`config.mk`:
```
export PLATFORM = asap7
export DESIGN_NAME = mm_activation_buffer
export DESIGN_NICKNAME = d
export VERILOG_FILES = /design/src/rtl/mm_activation_buffer.sv
export SDC_FILE = /design/constraint.sdc
export NUM_CORES = 1
export LEC_CHECK = 0
export BUFFER_PORTS_ARGS = -buffer_cell BUFx2_ASAP7_75t_R
export CAP_MARGIN = 20
export CORE_MARGIN = 2.5
export CORE_UTILIZATION = 60
export CORNER = BC
export DETAILED_ROUTE_END_ITERATION = 10
export GPL_TIMING_DRIVEN = 1
export MAX_ROUTING_LAYER = M5
export PLACE_DENSITY = 0.82
export SLEW_MARGIN = 25
export SYNTH_ARGS = -nofsm -noshare
export SYNTH_HDL_FRONTEND = slang
export SYNTH_SLANG_ARGS = --single-unit
```
`constraint.sdc`:
```
# times in ps, capacitances in fF
create_clock -name clk -period 290 [get_ports clk]
set_input_delay 29 -clock clk [delete_from_list [all_inputs] [get_ports clk]]
set_output_delay 29 -clock clk [all_outputs]
set_load 5 [all_outputs]
```
`src/rtl/mm_activation_buffer.sv`:
```
// mm_activation_buffer
//   Downstream stage of the 2x2*2x1 FP matrix-multiply datapath. It accepts
//   result vectors (c1, c2, exceptions) over a valid/ready handshake and
//   applies an element-wise ReLU before storing them. Results are queued in a
//   small first-word-fall-through FIFO for the next layer. A sticky exception
//   summary and a wrapping count of accepted vectors are kept for status.
//
//   Optional feature macro: LEAKY_RELU_EN
//     Defined   : negative finite values are scaled by 2^-LEAK_SHIFT by
//                 adjusting the exponent. Values that would underflow become
//                 +0. -inf and NaN pass through unchanged.
//     Undefined : plain ReLU; LEAK_SHIFT is unused.
//
// Ports
//   clk, rst           clock; synchronous active-high reset
//   in_valid/in_ready  input handshake
//   in_c1, in_c2       matmul result rows (W = exp_width + mant_width bits)
//   in_exceptions      5-bit matmul exception flags
//   out_valid/out_ready output handshake
//   out_y1, out_y2     activated rows from the FIFO head
//   out_exceptions     exception flags stored with the head entry
//   out_clipped        [1]=y2, [0]=y1: activation changed the value
//   sticky_exceptions  OR of accepted exception flags since reset/clear
//   sticky_clr         clears sticky_exceptions
//   sample_count       number of accepted vectors (wraps)
module mm_activation_buffer #(
  parameter int exp_width  = 8,
  parameter int mant_width = 24,
  parameter int DEPTH      = 4,
  parameter int CNT_WIDTH  = 16,
  parameter int LEAK_SHIFT = 3
) (
  input  logic                                 clk,
  input  logic                                 rst,
  input  logic                                 in_valid,
  output logic                                 in_ready,
  input  logic [exp_width+mant_width-1:0]      in_c1,
  input  logic [exp_width+mant_width-1:0]      in_c2,
  input  logic [4:0]                           in_exceptions,
  output logic                                 out_valid,
  input  logic                                 out_ready,
  output logic [exp_width+mant_width-1:0]      out_y1,
  output logic [exp_width+mant_width-1:0]      out_y2,
  output logic [4:0]                           out_exceptions,
  output logic [1:0]                           out_clipped,
  output logic [4:0]                           sticky_exceptions,
  input  logic                                 sticky_clr,
  output logic [CNT_WIDTH-1:0]                 sample_count
);

  localparam int W  = exp_width + mant_width;
  localparam int FW = mant_width - 1;
  localparam int AW = (DEPTH > 1) ? $clog2(DEPTH) : 1;

  typedef struct packed {
    logic [W-1:0] y1;
    logic [W-1:0] y2;
    logic [4:0]   exc;
    logic [1:0]   clip;
  } entry_t;

  // Returns {clipped, value}.
  function automatic logic [W:0] activate(input logic [W-1:0] x);
    logic                 sign;
    logic [exp_width-1:0] e;
    logic [FW-1:0]        f;
    logic                 is_nan;
    logic [W:0]           r;
    sign   = x[W-1];
    e      = x[W-2:FW];
    f      = x[FW-1:0];
    is_nan = (&e) && (f != '0);
    r      = {1'b0, x};
`ifdef LEAKY_RELU_EN
    // -inf (exponent all ones, fraction zero) is left alone like NaN.
    if (sign && !(&e)) begin
      if (e > exp_width'(LEAK_SHIFT))
        r = {1'b1, 1'b1, e - exp_width'(LEAK_SHIFT), f};
      else
        r = {1'b1, {W{1'b0}}};  // would underflow into subnormal range
    end
`else
    if (sign && !is_nan)
      r = {1'b1, {W{1'b0}}};
`endif
    return r;
  endfunction

  entry_t               mem_q [DEPTH];
  logic [AW-1:0]        wr_ptr_q, rd_ptr_q;
  logic [AW:0]          count_q, count_d;
  logic [4:0]           sticky_q, sticky_d;
  logic [CNT_WIDTH-1:0] sample_q, sample_d;

  logic   accept, pop;
  logic [W:0] act1, act2;
  entry_t new_entry, head;

  assign in_ready  = (count_q != (AW+1)'(DEPTH));
  assign out_valid = (count_q != '0);
  assign accept    = in_valid && in_ready;
  assign pop       = out_valid && out_ready;

  assign act1      = activate(in_c1);
  assign act2      = activate(in_c2);
  assign new_entry = '{y1: act1[W-1:0], y2: act2[W-1:0], exc: in_exceptions,
                       clip: {act2[W], act1[W]}};

  // First-word fall-through: outputs read the head slot directly.
  assign head           = mem_q[rd_ptr_q];
  assign out_y1         = head.y1;
  assign out_y2         = head.y2;
  assign out_exceptions = head.exc;
  assign out_clipped    = head.clip;

  assign sticky_exceptions = sticky_q;
  assign sample_count      = sample_q;

  always_comb begin
    count_d = count_q;
    if (accept && !pop)
      count_d = count_q + 1'b1;
    else if (!accept && pop)
      count_d = count_q - 1'b1;
    // A clear in the same cycle as an accept keeps the new flags.
    sticky_d = (sticky_clr ? 5'b0 : sticky_q) | (accept ? in_exceptions : 5'b0);
    sample_d = sample_q + CNT_WIDTH'(accept);
  end

  always_ff @(posedge clk) begin
    if (rst) begin
      wr_ptr_q <= '0;
      rd_ptr_q <= '0;
      count_q  <= '0;
      sticky_q <= '0;
      sample_q <= '0;
      // Storage is cleared so the head reads zero right after reset.
      for (int i = 0; i < DEPTH; i++)
        mem_q[i] <= '0;
    end else begin
      if (accept) begin
        mem_q[wr_ptr_q] <= new_entry;
        wr_ptr_q        <= wr_ptr_q + 1'b1;
      end
      if (pop)
        rd_ptr_q <= rd_ptr_q + 1'b1;
      count_q  <= count_d;
      sticky_q <= sticky_d;
      sample_q <= sample_d;
    end
  end

endmodule

```
==> run_results.csv <==
group,metric,value,unit
sta,rsz0062_at_grt,"true",
placement,dp_hpwl,3300,um
clock_tree,cts_max_level,2,
setup_path,crit_path_end,"out_y2[20]",
sta,final_hold_viol_count,0,
placement,portBuffers,167,
clock_tree,insertion_delay,71,ps
layout,final_core_util,71.1,%
placement,gp_congestion,0.611,
global_routing,overflow,0,
layout,finalInstanceArea,250,sq um
routing,ant_nets,0,
setup_path,cp.required,261,ps
setup_path,path_depth,5,
sta,hold_ws,2.22,ps
sta,post-route-min-period,290,ps
layout,nets,2048,
sta,min_period_over_period,100,%
setup_path,cp_top_family,"buffers and inverters",
setup_path,r2r-start,"count_q[2]",
layout,num_antenna_cells,0,
setup_path,crit_top_cell,"BUFx6f",
sta,drv_slew,0,
sta,setup_viol,1,
setup_path,cp_max_fo,44,
die,dieArea,573,sq um
setup_path,r2r_slack,32,ps
setup_path,worstPathArrival,261,ps
setup_path,path_cells,"BUFx6f > BUFx6f > OA211x2 > AO21x1 > BUFx2",
outcome,status,"finished with violations",
pwr,ir_drop,3.88,mV
setup_path,critical-path-max-stage-delay,51,ps
die,num_rows,69,
pwr,power_density,14100,nW/um^2
yosys,synth_cell_types,34,
global_routing,grt_use_total,13.8,%
sta,fmax,3440,MHz
setup_path,reg2reg_to,"mem_q[3][19]",
global_routing,grt_pass1_vias,15500,
sta,timing.final.ws_setup,-0.329,ps
setup_path,critPathCaptureType,"output port",
yosys,syn_area,215,sq um
routing,routed_wl,5310,um
layout,multi_input_comb_area,104,sq um
global_routing,grt_pass1_wl,8140,um
routing,routed_via_density,7.95,
global_routing,grt_max_degree,78,
routing,drtIter0Drc,540,
clock_tree,clock-sinks,314,
clock_tree,clk_pin_slew,12,ps
die,start_util,61.2,%
layout,final_common_cell,"BUFx2",
setup_path,crit_type,"flop to output port",
sta,tns,-0.329,ps
placement,pre_cts_slack,37.1,ps
setup_path,crit_buf_inv,3,
min_path,min_path_type,"input pin to flop",
yosys,synth-seq-cells,314,
routing,routed-via-count,17000,
yosys,synthesis.nets,1716,
yosys,syn_avg_cell_area,0.131,sq um
setup_path,critPathLaunchType,"flop",
clock_tree,cts_root_buffer,"BUFx4",
sta,worstMarginPinSlew,155,ps
sta,clock_skew,4.49,ps
pwr,leakagePower,164,nW
setup_path,slowest_stage,"DFFHQNx3",
layout,most-common-layout-cells,"BUFx2 (393), DFFHQNx1 (312), AO21x1 (242)",
die,fp.dieH,23.9,um
routing,dr.pass1.iters,6,
sta,relSlewSlack,51.4,%
routing,post_drt_wl_per_cell,2.49,um
routing,drc_errors,0,
clock_tree,cts_buffers,37,
yosys,syn_inst,1642,
placement,post_dp_cell_area,226,sq um
clock_tree,cts_max_path_buffers,3,
layout,n_fill_cell,1593,
yosys,synth-seq-area-share,42.5,%
die,die_w,23.9,um
layout,regArea,91.6,sq um
setup_path,rr_worst_depth,6,
layout,layout-drive-gt1-share,35.3,%
die,core_area,352,sq um
clock_tree,cts_tree,"built",
flow_run,drv_cap,0,
die,pin_count,168,
yosys,ys_warn_count,1,
outcome,violations,"setup timing",
layout,syn2layout_area_growth,16.2,%
report_power, final:
group          internal (W)  switching [W]
sequential          0.00171      0.0000300
combinational      0.000210       0.000323
clock              0.000674       0.000573
total               0.00259       0.000926
metal layers:
layer	GRT usage (%)	wire length, um
M3	22.5	2650
M5	2.09	162
M6	-	0
M7	-	0
M2	23.0	1760
M4	3.56	733
flip-flops by register name, summed over array words and instances, names as in the netlist, named ones only:
| register | flops |
|---|---|
| sample_count | 16 |
| count_q | 3 |
| mem_q | 284 |
| wr_ptr_q | 2 |
| rd_ptr_q | 2 |
| sticky_exceptions | 5 |
worst min-delay path: cells and delay by family:
kind                   cells  cell delay [ps]
buffers and inverters      3               41
AO/OA/AOI/OAI              1               15
cell usage after synthesis:
master,number,area [sq um]
DFFHQNx1,314,91.6
AO21x1,243,21.3
INVx1,218,9.54
NAND2x1,174,15.2
BUFx2,115,8.38
OAI22x1,106,15.5
OA211x2,81,9.45
AO32x1,79,9.21
NOR2x1,77,6.74
AO22x2,40,5.83
OA22x2,40,5.83
AND2x2,23,2.01
AO22x1,22,2.89
AND3x1,18,1.57
OR4x1,12,1.22
OR2x2,11,0.962
OR3x1,11,0.962
BUFx6f,9,1.31
BUFx3,8,0.700
OR5x1,7,0.816
XNOR2x2,7,1.12
OAI21x1,5,0.583
AOI21x1,4,0.467
AND4x1,3,0.306
BUFx4f,3,0.350
AND5x1,2,0.233
AO32x2,2,0.262
OA21x2,2,0.204
AND4x2,1,0.117
AO211x2,1,0.233
AO222x2,1,0.175
INVx3,1,0.0729
NAND3x1,1,0.160
XOR2x2,1,0.160
per-stage QoR:
step                      cells  total power (W)
after floorplan            1642          0.00214
after global placement     1855          0.00225
final                      2133          0.00352
after CTS                  2125          0.00351
after detailed placement   1855          0.00226
after global routing       2133          0.00359
cells by family (layout without fill, tap and decap cells):
logic type             after synthesis  in the layout  synth area share (%)
AO/OA/AOI/OAI                      626            626                  33.4
XOR/XNOR                             8              8                 0.596
buffers and inverters              354            707                  9.45
flip-flops                         314            314                  42.5
AND/OR/NAND/NOR                    340            340                  14.1
how the worst min path moves through the flow:
stage | depth (start not counted) | end | from | slack (ps)
after detailed placement | 1 | mem_q[3][0] | mem_q[3][0] | 35
after floorplan | 1 | mem_q[3][10] | in_c2[3] | 31
after global placement | 1 | mem_q[3][0] | mem_q[3][0] | 35
final | 4 | mem_q[3][9] | in_c2[2] | 2
after global routing | 4 | mem_q[1][56] | in_c1[17] | 0.2
after CTS | 4 | mem_q[3][9] | in_c2[2] | 0.01
layout make-up:
type / count / area share, %
multi-input combinational: 974 / 41.4
sequential: 314 / 36.6
timing repair buffer: 428 / 13.2
inverter: 219 / 3.84
clock buffer: 58 / 3.22
tap: 138 / 1.61
clock inverter: 2 / 0.0583
repair_timing:
item,in CTS,in global routing
setup buffers,1,5
hold buffers,209,3
gates resized for setup,1,3
endpoints found under the setup margin,55,45
endpoints found under the hold margin,287,4
pin swaps,0,0
Power figures use the tool's default switching activity.
